===== src/rtl/piso_bit_serializer.sv =====
// -----------------------------------------------------------------------------
// piso_bit_serializer
//
// Parallel-in / serial-out stage that feeds the d_in input of the 1011
// sequence detector. WIDTH-bit words arrive over a valid/ready handshake and
// leave one bit per clock on ser_out. A one-word holding buffer lets a second
// word wait while the current word is shifting, so back-to-back words stream
// with no idle bit between them.
//
// Parameters
//   WIDTH      word width in bits (>= 2)
//   MSB_FIRST  1: data_in[WIDTH-1] leaves first; 0: data_in[0] leaves first
//   CNT_W      width of the sent-word counter
//
// Ports
//   clk         in   1      clock, all state changes on the rising edge
//   rst         in   1      asynchronous reset, active low (0 = reset)
//   data_in     in   WIDTH  parallel word
//   data_valid  in   1      data_in holds a word to transfer
//   data_ready  out  1      a word can be accepted this cycle (registered)
//   ser_out     out  1      serial bit, 0 whenever ser_valid is 0
//   ser_valid   out  1      ser_out carries a data bit this cycle
//   word_done   out  1      high while the last bit of a word is on ser_out
//   word_cnt    out  CNT_W  number of fully transmitted words, wraps silently
//
// All outputs come straight from flops. The next value of every output is
// derived from the next value of the internal state, so ser_out/word_done
// always describe the bit that the shift register presents after the edge.
// -----------------------------------------------------------------------------
module piso_bit_serializer #(
  parameter int unsigned WIDTH     = 8,
  parameter bit          MSB_FIRST = 1'b1,
  parameter int unsigned CNT_W     = 16
) (
  input  logic             clk,
  input  logic             rst,
  input  logic [WIDTH-1:0] data_in,
  input  logic             data_valid,
  output logic             data_ready,
  output logic             ser_out,
  output logic             ser_valid,
  output logic             word_done,
  output logic [CNT_W-1:0] word_cnt
);

  localparam int unsigned BCNT_W = (WIDTH > 1) ? $clog2(WIDTH) : 1;
  localparam logic [BCNT_W-1:0] BCNT_LAST = BCNT_W'(WIDTH - 1);
  localparam logic [BCNT_W-1:0] BCNT_ZERO = {BCNT_W{1'b0}};
  localparam logic [BCNT_W-1:0] BCNT_ONE  = BCNT_W'(1);
  localparam logic [CNT_W-1:0]  CNT_ONE   = CNT_W'(1);
  localparam logic [WIDTH-1:0]  WORD_ZERO = {WIDTH{1'b0}};

  typedef enum logic [0:0] {
    ST_IDLE  = 1'b0,
    ST_SHIFT = 1'b1
  } state_e;

  // Bit presented at the output end of the shift register.
  function automatic logic out_bit(input logic [WIDTH-1:0] w);
    logic b;
    if (MSB_FIRST) begin
      b = w[WIDTH-1];
    end else begin
      b = w[0];
    end
    return b;
  endfunction

  // Advance the shift register by one bit toward the output end.
  function automatic logic [WIDTH-1:0] shift_word(input logic [WIDTH-1:0] w);
    logic [WIDTH-1:0] r;
    if (MSB_FIRST) begin
      r = {w[WIDTH-2:0], 1'b0};
    end else begin
      r = {1'b0, w[WIDTH-1:1]};
    end
    return r;
  endfunction

  state_e             state_q,     state_d;
  logic [WIDTH-1:0]   shreg_q,     shreg_d;
  logic [BCNT_W-1:0]  bcnt_q,      bcnt_d;
  logic [WIDTH-1:0]   hold_q,      hold_d;
  logic               hold_full_q, hold_full_d;
  logic [CNT_W-1:0]   word_cnt_q,  word_cnt_d;
  logic               ready_q,     ready_d;
  logic               ser_out_q,   ser_out_d;
  logic               ser_valid_q, ser_valid_d;
  logic               word_done_q, word_done_d;
  logic               accept_s;

  // Handshake completes when the source offers a word and the registered ready is high.
  assign accept_s = data_valid & ready_q;

  // Next-state logic: FSM, shift register, bit counter, hold buffer and word counter.
  always_comb begin
    state_d     = state_q;
    shreg_d     = shreg_q;
    bcnt_d      = bcnt_q;
    hold_d      = hold_q;
    hold_full_d = hold_full_q;
    word_cnt_d  = word_cnt_q;

    case (state_q)
      ST_IDLE: begin
        // The hold buffer is always empty here, so a new word goes straight to the shifter.
        if (accept_s) begin
          shreg_d = data_in;
          bcnt_d  = BCNT_LAST;
          state_d = ST_SHIFT;
        end else begin
          state_d = ST_IDLE;
        end
      end

      ST_SHIFT: begin
        if (bcnt_q == BCNT_ZERO) begin
          // Last bit of the current word leaves on this edge.
          word_cnt_d = word_cnt_q + CNT_ONE;
          if (hold_full_q) begin
            shreg_d = hold_q;
            bcnt_d  = BCNT_LAST;
            // A concurrent accept refills the hold buffer; ready stays low.
            if (accept_s) begin
              hold_d      = data_in;
              hold_full_d = 1'b1;
            end else begin
              hold_full_d = 1'b0;
            end
          end else if (accept_s) begin
            shreg_d = data_in;
            bcnt_d  = BCNT_LAST;
          end else begin
            shreg_d = WORD_ZERO;
            bcnt_d  = BCNT_ZERO;
            state_d = ST_IDLE;
          end
        end else begin
          shreg_d = shift_word(shreg_q);
          bcnt_d  = bcnt_q - BCNT_ONE;
          if (accept_s) begin
            hold_d      = data_in;
            hold_full_d = 1'b1;
          end else begin
            hold_full_d = hold_full_q;
          end
        end
      end

      default: begin
        state_d     = ST_IDLE;
        shreg_d     = WORD_ZERO;
        bcnt_d      = BCNT_ZERO;
        hold_full_d = 1'b0;
      end
    endcase
  end

  // Next values of the registered outputs, taken from the next internal state.
  always_comb begin
    ser_valid_d = (state_d == ST_SHIFT);
    if (ser_valid_d) begin
      ser_out_d   = out_bit(shreg_d);
      word_done_d = (bcnt_d == BCNT_ZERO);
    end else begin
      ser_out_d   = 1'b0;
      word_done_d = 1'b0;
    end
    ready_d = ~hold_full_d;
  end

  // State and output registers; reset clears everything, including any buffered word.
  always_ff @(posedge clk or negedge rst) begin
    if (!rst) begin
      state_q     <= ST_IDLE;
      shreg_q     <= WORD_ZERO;
      bcnt_q      <= BCNT_ZERO;
      hold_q      <= WORD_ZERO;
      hold_full_q <= 1'b0;
      word_cnt_q  <= {CNT_W{1'b0}};
      ready_q     <= 1'b0;
      ser_out_q   <= 1'b0;
      ser_valid_q <= 1'b0;
      word_done_q <= 1'b0;
    end else begin
      state_q     <= state_d;
      shreg_q     <= shreg_d;
      bcnt_q      <= bcnt_d;
      hold_q      <= hold_d;
      hold_full_q <= hold_full_d;
      word_cnt_q  <= word_cnt_d;
      ready_q     <= ready_d;
      ser_out_q   <= ser_out_d;
      ser_valid_q <= ser_valid_d;
      word_done_q <= word_done_d;
    end
  end

  assign data_ready = ready_q;
  assign ser_out    = ser_out_q;
  assign ser_valid  = ser_valid_q;
  assign word_done  = word_done_q;
  assign word_cnt   = word_cnt_q;

endmodule


===== config.mk =====
export PLATFORM = asap7
export DESIGN_NAME = piso_bit_serializer
export DESIGN_NICKNAME = d
export VERILOG_FILES = /design/src/rtl/piso_bit_serializer.sv
export SDC_FILE = /design/constraint.sdc
export NUM_CORES = 1
export LEC_CHECK = 0
export BUFFER_PORTS_ARGS = -buffer_cell BUFx2_ASAP7_75t_R
export CAP_MARGIN = 20
export CORE_MARGIN = 1
export CORE_UTILIZATION = 58
export CORNER = BC
export DETAILED_ROUTE_END_ITERATION = 8
export GPL_ROUTABILITY_DRIVEN = 0
export PLACE_DENSITY = 0.88
export SKIP_CTS_REPAIR_TIMING = 1
export SLEW_MARGIN = 20
export SYNTH_ARGS = -nofsm -noshare
export SYNTH_HDL_FRONTEND = slang
export SYNTH_SLANG_ARGS = --single-unit

===== constraint.sdc =====
# times in ps, capacitances in fF
create_clock -name clk -period 210 [get_ports clk]
set_input_delay 42 -clock clk [delete_from_list [all_inputs] [get_ports clk]]
set_output_delay 42 -clock clk [all_outputs]
set_load 0.5 [all_outputs]

===== asap7_excerpts/config.mk =====
# Some lines of asap7/config.mk
# A value set with ?= is a default, which the design's own settings replace.
export DONT_USE_CELLS          = *x1p*_ASAP7* *xp*_ASAP7*
export DONT_USE_CELLS          += SDF* ICG*
export PLACE_DENSITY ?= 0.60
export MIN_ROUTING_LAYER       ?= M2
export MIN_CLK_ROUTING_LAYER   ?= M4
export MAX_ROUTING_LAYER       ?= M7

===== asap7_excerpts/tech.lef =====
# Some lines of asap7/lef/asap7_tech_1x_201209.lef
LAYER M2
  TYPE ROUTING ;
  DIRECTION HORIZONTAL ;
  WIDTH 0.018 ;
  PITCH 0.045 0.036 ;
END M2
LAYER M3
  TYPE ROUTING ;
  DIRECTION VERTICAL ;
  PITCH 0.036 ;
  WIDTH 0.018 ;
END M3
LAYER M4
  TYPE ROUTING ;
  DIRECTION HORIZONTAL ;
  PITCH 0.048 ;
  WIDTH 0.024 ;
END M4
LAYER M5
  TYPE ROUTING ;
  DIRECTION VERTICAL ;
  PITCH 0.048 ;
  WIDTH 0.024 ;
END M5
LAYER M6
  TYPE ROUTING ;
  DIRECTION HORIZONTAL ;
  PITCH 0.064 ;
  WIDTH 0.032 ;
END M6
LAYER M7
  TYPE ROUTING ;
  DIRECTION VERTICAL ;
  PITCH 0.064 ;
  WIDTH 0.032 ;
  TYPE ROUTING ;
  DIRECTION VERTICAL ;
END M7
# Some lines of asap7/lef/asap7sc7p5t_28_R_1x_220121a.lef
SITE asap7sc7p5t
  CLASS CORE ;
  SIZE 0.054 BY 0.270 ;
END asap7sc7p5t

===== asap7_excerpts/setRC.tcl =====
# Some lines of asap7/setRC.tcl
# kohm/um and fF/um, for estimates until the routed wires are extracted.
set_layer_rc -layer M2 -resistance 4.62311E-02 -capacitance 1.84542E-01
set_layer_rc -layer M3 -resistance 3.63251E-02 -capacitance 1.53955E-01
set_layer_rc -layer M4 -resistance 2.03083E-02 -capacitance 1.89434E-01
set_layer_rc -layer M5 -resistance 1.93005E-02 -capacitance 1.71593E-01
set_layer_rc -layer M6 -resistance 1.18619E-02 -capacitance 1.76146E-01
set_layer_rc -layer M7 -resistance 1.25311E-02 -capacitance 1.47030E-01
set_wire_rc -signal -resistance 3.23151E-02 -capacitance 1.73323E-01
set_wire_rc -clock -resistance 5.13971E-02 -capacitance 1.44549E-01

===== asap7_excerpts/cells.lib =====
/* An excerpt, not the whole library; the values are those that the flow read. Cells: for some kinds
   of gate, the type with the most instances after synthesis of run 1. It also covers part of the
   worst setup path after layout of run 1. Some of that path's arcs have their delay table, in full.
   Further tables are examples, with their first few index points only. All files have the units and
   conditions of the first. Everything else is left out. */
/* asap7/lib/NLDM/asap7sc7p5t_INVBUF_RVT_FF_nldm_220122.lib.gz */
library (asap7sc7p5t_INVBUF_RVT_FF_nldm_211120) {
  delay_model : table_lookup;
  capacitive_load_unit (1,ff);
  leakage_power_unit : "1pW";
  time_unit : "1ps";
  voltage_unit : "1V";
  input_threshold_pct_fall : 50;
  input_threshold_pct_rise : 50;
  nom_temperature : 0;
  nom_voltage : 0.77;
  output_threshold_pct_fall : 50;
  output_threshold_pct_rise : 50;
  slew_lower_threshold_pct_fall : 10;
  slew_lower_threshold_pct_rise : 10;
  slew_upper_threshold_pct_fall : 90;
  slew_upper_threshold_pct_rise : 90;
  operating_conditions (PVT_0P77V_0C) {
    process : 1;
    temperature : 0;
    voltage : 0.77;
  }
  lu_table_template (delay_template_7x7_x1) {
    variable_1 : input_net_transition;
    variable_2 : total_output_net_capacitance;
  }
  cell (BUFx6f_ASAP7_75t_R) {
    area : 0.1458;
    pin (Y) {
      direction : output;
      function : "A";
      timing () {
        related_pin : "A";
        timing_sense : positive_unate;
        timing_type : combinational;
        cell_fall (delay_template_7x7_x1) {
          index_1 ("5, 10, 20, 40, 80, 160, 320");
          index_2 ("2.88, 5.76, 11.52, 23.04, 46.08, 92.16, 184.32");
          values ( \
            "11.6621, 13.293, 16.0337, 20.8956, 30.1405, 48.369, 84.7359", \
            "13.3651, 14.9841, 17.745, 22.5971, 31.841, 50.0699, 86.4332", \
            "16.4406, 18.0847, 20.795, 25.6444, 34.9128, 53.1437, 89.5148", \
            "20.8547, 22.59, 25.426, 30.38, 39.6808, 57.9089, 94.2168", \
            "27.0463, 28.9333, 31.9833, 37.1106, 46.4456, 64.7215, 101.006", \
            "35.7222, 37.8226, 41.1084, 46.4533, 55.8543, 74.0139, 110.301", \
            "48.2373, 50.5824, 54.2681, 60.1279, 69.7688, 87.9994, 124.265" \
          );
        }
      }
    }
    pin (A) {
      direction : input;
      capacitance : 1.33316;
      rise_capacitance : 1.33316;
      fall_capacitance : 1.32962;
    }
  }
  cell (INVx1_ASAP7_75t_R) {
    area : 0.04374;
    leakage_power () {
      value : 32.6162;
    }
    pin (Y) {
      direction : output;
      function : "!A";
      timing () {
        related_pin : "A";
        timing_sense : negative_unate;
        timing_type : combinational;
        cell_rise (delay_template_7x7_x1) {
          index_1 ("5, 10, 20, 40, 80, 160, 320");
          index_2 ("0.72, 1.44, 2.88, 5.76, 11.52, 23.04, 46.08");
          values ( \
            "5.14806, 7.10554, 10.9386, 18.4988, 33.611, 63.8098, 124.057", \
            "6.61307, 8.77241, 12.5882, 20.1878, 35.2695, 65.3812, 125.717", \
            "8.68634, 11.5546, 16.0743, 23.6779, 38.7117, 68.7532, 129.057", \
            "11.5826, 15.3862, 21.4407, 30.6086, 45.8807, 76.0423, 136.01", \
            "15.5679, 20.7902, 28.861, 41.2033, 59.6935, 89.9615, 149.886", \
            "21.3729, 28.3053, 39.0587, 55.8996, 80.5968, 117.616, 178.899", \
            "30.1036, 39.2435, 53.6985, 75.924, 109.691, 159.007, 233.942" \
          );
        }
      }
    }
    pin (A) {
      direction : input;
      capacitance : 0.683716;
      rise_capacitance : 0.683678;
      fall_capacitance : 0.683716;
    }
  }
}
/* asap7/lib/NLDM/asap7sc7p5t_OA_RVT_FF_nldm_211120.lib.gz */
library (asap7sc7p5t_OA_RVT_FF_nldm_211120) {
  cell (OA21x2_ASAP7_75t_R) {
    area : 0.10206;
    leakage_power () {
      value : 118.393;
    }
    pin (Y) {
      direction : output;
      function : "(A1 * B) + (A2 * B)";
    }
    pin (A1) {
      direction : input;
      capacitance : 0.618357;
      rise_capacitance : 0.61012;
      fall_capacitance : 0.618357;
    }
    pin (A2) {
      direction : input;
      capacitance : 0.64849;
      rise_capacitance : 0.64849;
      fall_capacitance : 0.648421;
    }
    pin (B) {
      direction : input;
      capacitance : 0.636321;
      rise_capacitance : 0.636321;
      fall_capacitance : 0.629252;
    }
  }
}
/* asap7/lib/NLDM/asap7sc7p5t_SIMPLE_RVT_FF_nldm_211120.lib.gz */
library (asap7sc7p5t_SIMPLE_RVT_FF_nldm_250407) {
  cell (NAND2x1_ASAP7_75t_R) {
    area : 0.08748;
    cell_leakage_power : 73.0228;
    leakage_power () {
      value : 73.0228;
    }
    pin (Y) {
      direction : output;
      function : "(!A) + (!B)";
    }
    pin (A) {
      direction : input;
      capacitance : 1.07898;
      rise_capacitance : 1.07898;
      fall_capacitance : 1.04531;
    }
    pin (B) {
      direction : input;
      capacitance : 1.08055;
      rise_capacitance : 1.07894;
      fall_capacitance : 1.08055;
    }
  }
  cell (NOR2x1_ASAP7_75t_R) {
    area : 0.08748;
    cell_leakage_power : 45.8729;
    leakage_power () {
      value : 45.8729;
    }
    pin (Y) {
      direction : output;
      function : "(!A * !B)";
    }
    pin (A) {
      direction : input;
      capacitance : 1.08944;
      rise_capacitance : 1.05275;
      fall_capacitance : 1.08944;
    }
    pin (B) {
      direction : input;
      capacitance : 1.10419;
      rise_capacitance : 1.10419;
      fall_capacitance : 1.10223;
    }
  }
}
/* asap7/lib/NLDM/asap7sc7p5t_SEQ_RVT_FF_nldm_220123.lib */
library (asap7sc7p5t_SEQ_RVT_FF_nldm_220123) {
  lu_table_template (delay_template_7x7) {
    variable_1 : input_net_transition;
    variable_2 : total_output_net_capacitance;
  }
  power_lut_template (passive_power_template_7x1) {
    variable_1 : input_transition_time;
  }
  cell (DFFASRHQNx1_ASAP7_75t_R) {
    area : 0.37908;
    leakage_power () {
      value : 190.671;
    }
    pin (QN) {
      direction : output;
      function : "IQN";
      timing () {
        related_pin : "CLK";
        timing_sense : non_unate;
        timing_type : rising_edge;
        cell_fall (delay_template_7x7) {
          index_1 ("5, 10, 20, 40, 80, 160, 320");
          index_2 ("0.72, 1.44, 2.88, 5.76, 11.52, 23.04, 46.08");
          values ( \
            "36.5224, 40.4407, 46.7566, 56.3899, 71.9257, 99.6584, 153.253", \
            "38.0546, 41.9779, 48.2945, 57.9249, 73.4601, 101.169, 154.744", \
            "40.8568, 44.7739, 51.0991, 60.73, 76.2625, 103.966, 157.508", \
            "45.0069, 48.9207, 55.2367, 64.8754, 80.4174, 108.155, 161.747", \
            "50.5199, 54.4289, 60.7485, 70.3828, 85.9414, 113.695, 167.257", \
            "57.7569, 61.6462, 67.9493, 77.5765, 93.1119, 120.851, 174.49", \
            "66.8251, 70.6945, 76.9778, 86.5942, 102.135, 129.85, 183.41" \
          );
        }
      }
    }
    pin (CLK) {
      direction : input;
      capacitance : 0.503152;
      rise_capacitance : 0.503152;
      fall_capacitance : 0.502958;
      internal_power () {
        when : "(!D * !RESETN * !SETN * !QN)";
        rise_power (passive_power_template_7x1) {
          index_1 ("5, 10, 20");
          values ( \
            "0.3345, 0.32966, 0.324972" \
          );
        }
      }
    }
    pin (D) {
      direction : input;
      capacitance : 0.623429;
      rise_capacitance : 0.623429;
      fall_capacitance : 0.620511;
    }
    pin (RESETN) {
      direction : input;
      capacitance : 0.802909;
      rise_capacitance : 0.802909;
      fall_capacitance : 0.800303;
    }
    pin (SETN) {
      direction : input;
      capacitance : 1.16446;
      rise_capacitance : 1.16211;
      fall_capacitance : 1.16446;
    }
    ff (IQN,IQNN) {
      clear : "!SETN";
      clocked_on : "CLK";
      next_state : "!D";
      preset : "!RESETN";
    }
  }
}

=== Word level (Yosys, flattened, before mapping) ===
Index checks and enable logic that the tools add are counted.

* Register bits after elaboration: 40
* Bits of input ports: 11
* Output and inout port bits: 20
* Logic and storage cells: 44

* Add/sub/neg operators: 2
* Equality and inequality tests: 2
* Muxes and demuxes: 23
* Bitwise logic cells: 3
* Reductions and logical operators: 4

{| class="wikitable"
|+ Operators with widths
! cell !! number
|-
| 8-bit 2-to-1 mux || 7
|-
| 16-bit by 1-bit adder with 16-bit output, second input constant || 1
|-
| 8-bit case mux with 2 select lines || 1
|-
| 3-bit 2-to-1 mux || 4
|-
| 1-bit 2-to-1 mux || 9
|-
| 3-bit zero test || 2
|-
| 3-bit case mux with 2 select lines || 1
|-
| 2-bit != test, second input constant || 2
|-
| 2-bit AND reduction || 2
|-
| 3-bit by 1-bit subtractor with 3-bit output, second input constant || 1
|-
| 1-bit NOT || 2
|-
| 1-bit case mux with 2 select lines || 1
|-
| 1-bit AND || 1
|}

=== Longest topological paths before layout ===
Gate-level depths: netlist of run 1.

* Word-level depth: 7
* Gate-level depth with buffers: 6

=== Least setup slack after synthesis of run 1 ===
No wires, ideal clock.

* Path kind: register to register
* Start: register bcnt_q[2]
* End: register hold_q[1]
* Setup time: 14.7 ps
* Arrival: 174.5 ps
* Required time: 195.3 ps
* Setup slack: 20.9 ps
* Stages on the path, launching flop included: 7
* Path through: DFFASRHQNx1 > AND4x1 > OR4x1 > BUFx2 > BUFx2 > NAND2x1 > OA21x2

* Word-level cells in the longest chain between the ends: 3
* Elaborated cells on any way between the ends: 4

{| class="wikitable"
|+ Ends and longest elaborated chain
! element !! line !! RTL
|-
| from (decl) || 82 || <nowiki>logic [BCNT_W-1:0] bcnt_q, bcnt_d;</nowiki>
|-
| from (signal assigned) || 188 || <nowiki>bcnt_q <= bcnt_d;</nowiki>
|-
| 3-bit zero test (*) || 117 || <nowiki>if (bcnt_q == BCNT_ZERO) begin</nowiki>
|-
| 2-bit != test (no source line) || - ||
|-
| 2-bit AND reduction (no source line) || - ||
|-
| to (signal assigned) || 189 || <nowiki>hold_q <= hold_d;</nowiki>
|-
| to (decl) || 83 || <nowiki>logic [WIDTH-1:0] hold_q, hold_d;</nowiki>
|}

Every way passes the cells marked *; elsewhere a longest branch is shown, timed or not.
A chain may end at the register's enable or synchronous reset.

=== Worst setup path after layout of run 1 ===
* Start: register ser_valid_q (netlist: ser_valid)
* End: output port ser_valid

{| class="wikitable"
|+ RTL lines
! element !! line !! RTL
|-
| from (decl) || 88 || <nowiki>logic ser_valid_q, ser_valid_d;</nowiki>
|-
| from (signal assigned) || 194 || <nowiki>ser_valid_q <= ser_valid_d;</nowiki>
|-
| to (decl) || 41 || <nowiki>output logic ser_valid,</nowiki>
|}

No word-level cell between the ends.

=== Cells and area after synthesis of run 1, for the excerpt's cell types ===
{| class="wikitable"
|+ Cells by type
! cell !! number !! area of all instances (µm²)
|-
| DFFASRHQNx1 || 40 || 15.163
|-
| INVx1 || 32 || 1.400
|-
| OA21x2 || 22 || 2.245
|-
| NAND2x1 || 11 || 0.962
|-
| NOR2x1 || 10 || 0.875
|-
| BUFx6f || 2 || 0.292
|-
| types not in the excerpt (24) || 93 || 10.235
|-
| total || 210 || 31.172
|}

=== Worst setup path after layout of run 1, arc by arc ===
With extracted wires. A load is pins plus wire; the timer also models wire resistance, so a delay can differ from the table's value at that load.

* Path kind: register to output
* Clock arrival at the launching flip-flop: 39.2 ps

{| class="wikitable"
|+ Arcs
! cell !! timing arc !! edges !! input wire delay (ps) !! slew at the input (ps) !! fanout !! output load (fF) !! arc delay (ps)
|-
| DFFASRHQNx1 || CLK -> QN || rise -> fall || 0.0 || 28.7 || 2 || 2.30 || 50.3
|-
| BUFx6f || A -> Y || fall -> fall || 0.1 || 24.3 || 15 || 11.80 || 21.0
|-
| INVx1 || A -> Y || fall -> rise || 2.1 || 16.1 || 2 || 1.54 || 10.7
|-
| BUFx3 || A -> Y || rise -> rise || 0.1 || 13.5 || 11 || 7.92 || 20.3
|-
| BUFx2 || A -> Y || rise -> rise || 1.1 || 19.9 || 1 || 0.68 || 15.9
|}

* Arrival: 160.8 ps
* Required time: 168.0 ps
* Setup slack: 7.2 ps

==> impl_metrics.toml, run 1 <==
[detailed_routing]
drc = 0
first_pass_iters = 3
drtAntennaViolNets = 0
viasPerCell = 6.406
wirelength_um = 531
route.vias.total = 2178
routedWlPerCell_um = 1.562
drtIter0Drc = 56

[clocking]
clk_pin_slew_worst_paths_ps = 29
root_buffer = "BUFx2"
cts_tree = "built"
clk_latency_ps = 40
ctsHtreeMaxLevel = 2
cts.path.max_buffers = 2
cts_buffers = 5
clock_sinks = 40

[sta]
fin_ws_ps = 7.222
fin_crit_sh_pct = 96.56
hold_violations = 0
fin_crit_ps = 202.8
fin_skew_ps = 4.316
setup_viol = 0
finalMaxSlewViolations = 0
clock.fmax_mhz = 4932
rsz0062_at_grt = "false"
maxSlewHeadroom_pct = 60.11
fin_tns_setup_ps = 0
worst_pin_slew_ps = 127.6

[logic_synthesis]
synth.cell_area_um2 = 31.17
synth_seq_area_share_pct = 48.64
avgSynthCellArea_um2 = 0.1484
syn_inst = 210
ys_seq_elements = 40
synth_warnings = 1
synth_cell_type_count = 30

[power]
p_clk_share_pct = 12.0
powerDensity_nw_per_um2 = 35780
p_comb_share_pct = 52.1
net-switching-power_mw = 0.5015
peakVddDrop_mv = 8.407
p_int_mw = 0.8386
switching_share_pct = 37.42
power.leakage_nw = 18.27
seq_power_share_pct = 35.9

[critical_path]
arrival_ps = 161
critical_path_class = "register to output port"
crit_chain = "BUFx6f -> INVx1 -> BUFx3 -> BUFx2"
slowest_stage = "DFFASRHQNx1"
start_kind = "register"
crit_required_ps = 168
cpPeakStageDelay_ps = 50
endpoint_kind = "output port"
crit_fanout = 15

[finish]
syn2layout_area_growth_pct = 20.16
drive_gt1_share_pct = 36.11
final_nets = 298
layout_common_cells = "DFFASRHQNx1, TIEHIx1, BUFx2, INVx1, OA21x2"
final_cells = 340
n_antenna_cell = 0

[floorplan]
io_pins = 31
die_area_um2 = 87.07
placementRows = 26
die_w_um = 9.331
core-area_um2 = 51.18
die_h_um = 9.331
initial_core_util_pct = 60.91

[placed_design]
hpwl_um = 383.4
dp_slack_ps = 23.16
io_buffer_count = 30
dp.cells = 331

[global_route]
grt_max_degree = 41
grt_pass1_wl_um = 884
grt_pass1_vias = 2028
gr-total-overflow = 0
grt.total_usage_pct = 7.821

[outcome]
status = "finished, final reports clean"

[hold_path]
hold_path_class = "input pin to register"

[job]
maxCapViolCount = 0
## metrics by stage
step / instance area, um^2 / total power [mW] / hold WS (ps) / util, %
after floorplan: 32.88 / 1.053 / 25.10 / -
after global placement: 36.60 / 1.165 / 41.66 / 71.51
after detailed placement: 36.60 / 1.174 / 42.73 / 71.51
after CTS: 37.31 / 1.331 / 13.84 / 72.91
after global routing: 37.46 / 1.385 / 11.63 / 73.19
final: 37.46 / 1.340 / 13.97 / 73.19
## path summary, 6_finish.rpt
check	start	end	slack (ps)	cells after the start
setup / recovery	ser_valid	ser_valid	7	4
hold / removal	data_in[7]	hold_q[7]	14	2
setup reg to reg	word_cnt[6]	word_cnt[13]	17	4
hold reg to reg	word_cnt[15]	word_cnt[15]	42	2
max in group asynchronous	rst	shreg_q[4]	162	1
min in group asynchronous	rst	word_cnt[3]	21	1
## layout make-up
class                      instances  area, um^2
sequential                        40       15.16
fill                             248       13.72
multi-input combinational        125       13.53
timing repair buffer              43       3.383
tie                               40       1.750
tap                               52       1.516
inverter                          32       1.400
clock buffer                       6      0.5395
clock inverter                     2      0.1750
## registers in the layout, summed over array words and instances (netlist names)
signal,flops
bcnt_q,3
data_ready,1
hold_full_q,1
hold_q,8
ser_out,1
ser_valid,1
shreg_q,8
word_cnt,16
word_done,1
## kinds of logic (layout without fill, tap and decap cells)
group	count (synthesis)	in the layout	share of synthesized area, %
AOI/OAI and AO/OA	47	47	16.84
xor gates and xnor gates	13	13	6.922
buffers and inverters	44	83	7.811
DFF	40	40	48.64
other	1	40	0.1403
and+or+nand+nor	65	65	19.64
## power by group through the flow
stage / Sequential (mW) / Clock [mW] / Combinational, mW
2_1_floorplan: 0.493 / 0 / 0.560
3_3_place_gp: 0.488 / 0 / 0.677
3_5_place_dp: 0.490 / 0 / 0.684
4_1_cts: 0.482 / 0.162 / 0.687
5_1_grt: 0.487 / 0.171 / 0.727
6_report: 0.481 / 0.161 / 0.699
## per-layer routing
metal | track usage, % | share of wire, % | routed length (um)
M6 | 0 | 0 | 0
M2 | 18.28 | 36 | 190
M7 | 0 | 0 | 0
M5 | 3.426 | 5.1 | 27
M4 | 2.391 | 12 | 62
M3 | 14.55 | 47 | 251
## worst max-delay path, delay by kind of cell (launching register included)
kind / cells / cell delay, ps
buf+inv: 4 / 68
flops: 1 / 50
## cell usage after synthesis (all sizes together)
master | n | area share, %
DFFASRHQN | 40 | 49
INV | 32 | 4.5
OA21 | 22 | 7.2
BUF | 12 | 3.3
XNOR2 | 12 | 6.4
NAND2 | 11 | 3.1
NOR2 | 10 | 2.8
OR3 | 9 | 2.7
AND2 | 8 | 2.2
AND4 | 8 | 2.6
AND3 | 7 | 2.0
AO21 | 6 | 1.7
OA33 | 6 | 2.8
OR4 | 6 | 2.0
OAI21 | 5 | 1.9
AO32 | 3 | 1.1
OR5 | 3 | 1.2
OA211 | 2 | 0.75
OR2 | 2 | 0.56
AO221 | 1 | 0.47
AOI211 | 1 | 0.56
AOI21 | 1 | 0.37
NAND3 | 1 | 0.51
TIEHI | 1 | 0.14
XOR2 | 1 | 0.51
(Power assumes the default switching activity.)
==> run 2: changes to the inputs <==
- ABC_CLOCK_PERIOD_IN_PS: default -> 210
- BUFFER_PORTS_ARGS: -buffer_cell BUFx2_ASAP7_75t_R -> default
- CORE_UTILIZATION: 58 -> 62
- DONT_BUFFER_PORTS: default -> 1
- PLACE_DENSITY: 0.88 -> 0.87
==> impl_metrics.toml, run 2 (same netlist as run 1, synthesis figures left out) <==
[clocking]
cts_tree = "built"
ctsHtreeMaxLevel = 2
root_buffer = "BUFx2"
cts_buffers = 5
clk_latency_ps = 39
cts.path.max_buffers = 2
clock_sinks = 40
clk_pin_slew_worst_paths_ps = 25

[finish]
syn2layout_area_growth_pct = 12.86
n_antenna_cell = 0
drive_gt1_share_pct = 28.68
final_nets = 269
final_cells = 308
largest_reg_flops = 16
layout_common_cells = "DFFASRHQNx1, TIEHIx1, INVx1, OA21x2, BUFx3"
fillers = 234

[detailed_routing]
drtIter0Drc = 28
dr_wl_m4_um = 74
first_pass_iters = 3
wl_m2_um = 168
route.vias.total = 2062
wl_m3_um = 273
wirelength_um = 540
routedWlPerCell_um = 1.753
viasPerCell = 6.695
drtAntennaViolNets = 0
drc = 0

[sta]
setup_viol = 0
fin_tns_setup_ps = 0
fin_crit_sh_pct = 94.87
clock.fmax_mhz = 5019
fin_crit_ps = 199.2
maxSlewHeadroom_pct = 61.40
worst_pin_slew_ps = 123.5
fin_ws_ps = 10.76
hold_violations = 0
finalMaxSlewViolations = 0
fin_skew_ps = 3.345
rsz0062_at_grt = "false"

[placed_design]
dp.cells = 300
dp_slack_ps = 24.00
io_buffer_count = 0
hpwl_um = 401.8

[critical_path]
start_kind = "register"
crit_required_ps = 168
endpoint_kind = "output port"
slowest_stage = "DFFASRHQNx1"
crit_fanout = 9
crit_chain = "INVx1 -> BUFx3"
critical_path_class = "register to output port"
arrival_ps = 157
cpPeakStageDelay_ps = 62

[global_route]
grt_pass1_vias = 1821
grt_max_degree = 41
grt.total_usage_pct = 8.543
gr-total-overflow = 0
grt_pass1_wl_um = 861

[power]
peakVddDrop_mv = 8.911
powerDensity_nw_per_um2 = 36810
p_total_mw = 1.295
power.leakage_nw = 16.59

[hold_path]
hold_path_class = "input pin to register"

[floorplan]
placementRows = 25
core-area_um2 = 47.39
io_pins = 31
initial_core_util_pct = 65.78
die_area_um2 = 82.63
die_w_um = 9.090
die_h_um = 9.090

[outcome]
status = "finished, final reports clean"

[job]
maxCapViolCount = 0
## run 2: cell types whose count changed in the layout (fill, tap and decap cells not counted), sizes merged
cell  delta
BUF     -28
INV      -2
## run 2: layout make-up
type	count	area, um^2	area share [%]
Sequential cell	40	15.16	43.10
Multi-Input combinational cell	125	13.53	38.46
Tie cell	40	1.750	4.973
Tap cell	50	1.458	4.144
Inverter	32	1.400	3.978
Timing Repair Buffer	14	1.210	3.440
Clock buffer	7	0.6707	1.906
## run 2: where the power goes
group | switching [mW] | total [mW] | internal [mW]
Combinational | 0.306 | 0.649 | 0.342
Sequential | 0.0857 | 0.489 | 0.404
Clock | 0.0868 | 0.157 | 0.0703
## run 2: worst paths after layout
path,start,end,slack [ps],depth (start not counted)
min reg2reg,word_cnt[15],word_cnt[15],43,2
min in group asynchronous,rst,word_cnt[1],24,1
max in group asynchronous,rst,shreg_q[4],162,1
min,data_in[7],hold_q[7],3,1
max,ser_valid,ser_valid,11,2
max reg2reg,word_cnt[5],word_cnt[13],19,4
## run 2: critical path, delay by kind of cell (launching register included)
family / cells / cell delay, ps
DFF: 1 / 62
buffers and inverters: 2 / 57
## run 2: stage by stage
step | util (%) | area, um^2 | hold WS [ps]
after floorplan | - | 32.88 | 25.10
after global placement | 72.68 | 34.44 | 25.89
after detailed placement | 72.68 | 34.44 | 25.95
after CTS | 74.09 | 35.11 | -18.56
after global routing | 74.25 | 35.18 | 0.3859
final | 74.25 | 35.18 | 3.471
## run 2: routing by layer
metal	track usage, %	part of all wire, %	vias to the layer above
M1	-	-	763
M2	18.70	31	1104
M3	17.30	51	169
M4	3.309	14	26
M5	2.435	4.4	0
M6	0	0	0
M7	0	0	-
==> run 3: changes to the inputs <==
- ABC_AREA: default -> 1
- CORE_UTILIZATION: 62 -> 63
- CTS_CLUSTER_DIAMETER: default -> 8
- PLACE_DENSITY: 0.87 -> 0.88
==> impl_metrics.toml, run 3 <==
[critical_path]
endpoint_kind = "output port"
slowest_stage = "DFFASRHQNx1"
start_kind = "register"
critical_path_class = "register to output port"
cpPeakStageDelay_ps = 65
crit_fanout = 10
arrival_ps = 156
crit_required_ps = 168
crit_chain = "BUFx3 -> INVx1"
startpoint = "ser_valid"
r2r-start = "bcnt_q[1]"

[detailed_routing]
drc = 0
first_pass_iters = 3
drtAntennaViolNets = 0
route.vias.total = 1920
viasPerCell = 5.890
wirelength_um = 469
drtIter0Drc = 63
routedWlPerCell_um = 1.439

[finish]
final_common_cell = "INVx1"
fillers = 277
final_nets = 284
drive_gt1_share_pct = 15.69
n_antenna_cell = 0
final_core_util_pct = 72.73
largest_reg_flops = 16
syn2layout_area_growth_pct = 12.74
layout_common_cells = "INVx1, DFFASRHQNx1, TIEHIx1, NOR2x1, NAND2x1"
fin_area_um2 = 36.39

[logic_synthesis]
synth_warnings = 1
netlist_top_cells_count = "INVx1, DFFASRHQNx1, NOR2x1"
avgSynthCellArea_um2 = 0.1448
synth_seq_area_share_pct = 46.97
synth_cell_type_count = 25
ys.flop_type = "DFFASRHQNx1"
yosysMostFrequentCell = "INVx1"
yosysTopAreaCell = "DFFASRHQNx1"
yosysTopAreaCellShare_pct = 46.97
ys_seq_elements = 40
async_flop_share_pct = 100.0
synth.cell_area_um2 = 32.28
syn_inst = 223
synth_area_leaders = "DFFASRHQNx1, NOR2x1, NAND2x1, INVx1, XOR2x2"

[clocking]
clk_pin_slew_worst_paths_ps = 26
cts_tree = "built"
clock_sinks = 40
root_buffer = "BUFx2"
ctsHtreeMaxLevel = 2
cts_buffers = 5
cts.path.max_buffers = 2
clk_latency_ps = 39

[placed_design]
hpwl_um = 367.7
placedInstanceArea_um2 = 35.27
io_buffer_count = 0

[global_route]
gr-total-overflow = 0
grt.total_usage_pct = 7.350
grt_pass1_vias = 1795
grt_pass1_wl_um = 812
grt_max_degree = 41

[sta]
clock.fmax_mhz = 5055
maxSlewHeadroom_pct = 61.66
setup_viol = 0
hold_violations = 0
rsz0062_at_grt = "false"
fin_skew_ps = 3.869
finalMaxSlewViolations = 0
fin_tns_setup_ps = 0
fin_crit_ps = 197.8
worst_pin_slew_ps = 122.7
fin_crit_sh_pct = 94.20

[outcome]
status = "finished, final reports clean"

[floorplan]
die_w_um = 9.158
die_h_um = 9.158
initial_core_util_pct = 64.51
core-area_um2 = 50.04
io_pins = 31
placementRows = 26
die_area_um2 = 83.87

[job]
maxCapViolCount = 0

[power]
power.leakage_nw = 14.92
peakVddDrop_mv = 7.850
powerDensity_nw_per_um2 = 33340

[hold_path]
hold_path_class = "input pin to register"
min_from = "data_in[2]"
run 3: cell types whose count changed after synthesis, sizes merged, moves of 9 or more:
cell   change
NOR2      +21
NAND2     +16
OA21      -22
INV       +15
OR3        -9
AO21      +13
XNOR2     -12
run 3: final cells by class:
class	instances	area [um^2]	area share, %
clock buffer	8	0.6853	1.883
multi-input combinational	130	14.49	39.82
inverter	47	2.085	5.729
tie	40	1.750	4.808
timing repair buffer	9	0.6998	1.923
sequential	40	15.16	41.67
tap	52	1.516	4.167
run 3: metrics by stage:
stage | worst slack (ps) | cells | total power, mW | hold WS (ps)
after floorplan | 30.51 | 262 | 1.021 | 25.10
after global placement | 28.41 | 312 | 1.053 | 25.81
after detailed placement | 25.18 | 312 | 1.062 | 25.81
after CTS | 10.89 | 320 | 1.211 | -18.61
after global routing | 6.624 | 326 | 1.261 | 0.4764
final | 12.19 | 326 | 1.213 | 2.850
run 3: routing by layer:
layer	wire [um]	vias to the layer above	GRT usage, %
M7	0	-	0
M6	0	0	0
M5	14	0	2.252
M4	53	18	2.921
M3	225	109	14.02
M2	175	1036	16.88
M1	-	757	-
run 3: final timing paths:
path,end,slack (ps),cells past startpoint
max,ser_valid,12,2
min,hold_q[2],3,1
max reg2reg,word_cnt[13],22,7
min reg2reg,word_cnt[14],40,1
max in group asynchronous,shreg_q[2],163,1
min in group asynchronous,word_cnt[12],23,1
run 3: cell families after synthesis:
kind of cell / share of synthesized area [%]
AOI/OAI and AO/OA: 19.20
other: 0.1355
DFF: 46.97
and+or+nand+nor: 21.23
buffers and inverters: 7.995
xor gates and xnor gates: 4.472
run 3: worst max-delay path, delay by kind of cell, from the launching register on:
kind,cells,cell delay (ps)
flops,1,65
buf+inv,2,51
run 3: power by group:
part	total (mW)	internal (mW)	switching [mW]	leakage (nW)
Clock	0.153	0.0656	0.0872	0.457
Sequential	0.480	0.393	0.0872	4.42
Combinational	0.581	0.233	0.348	10.0
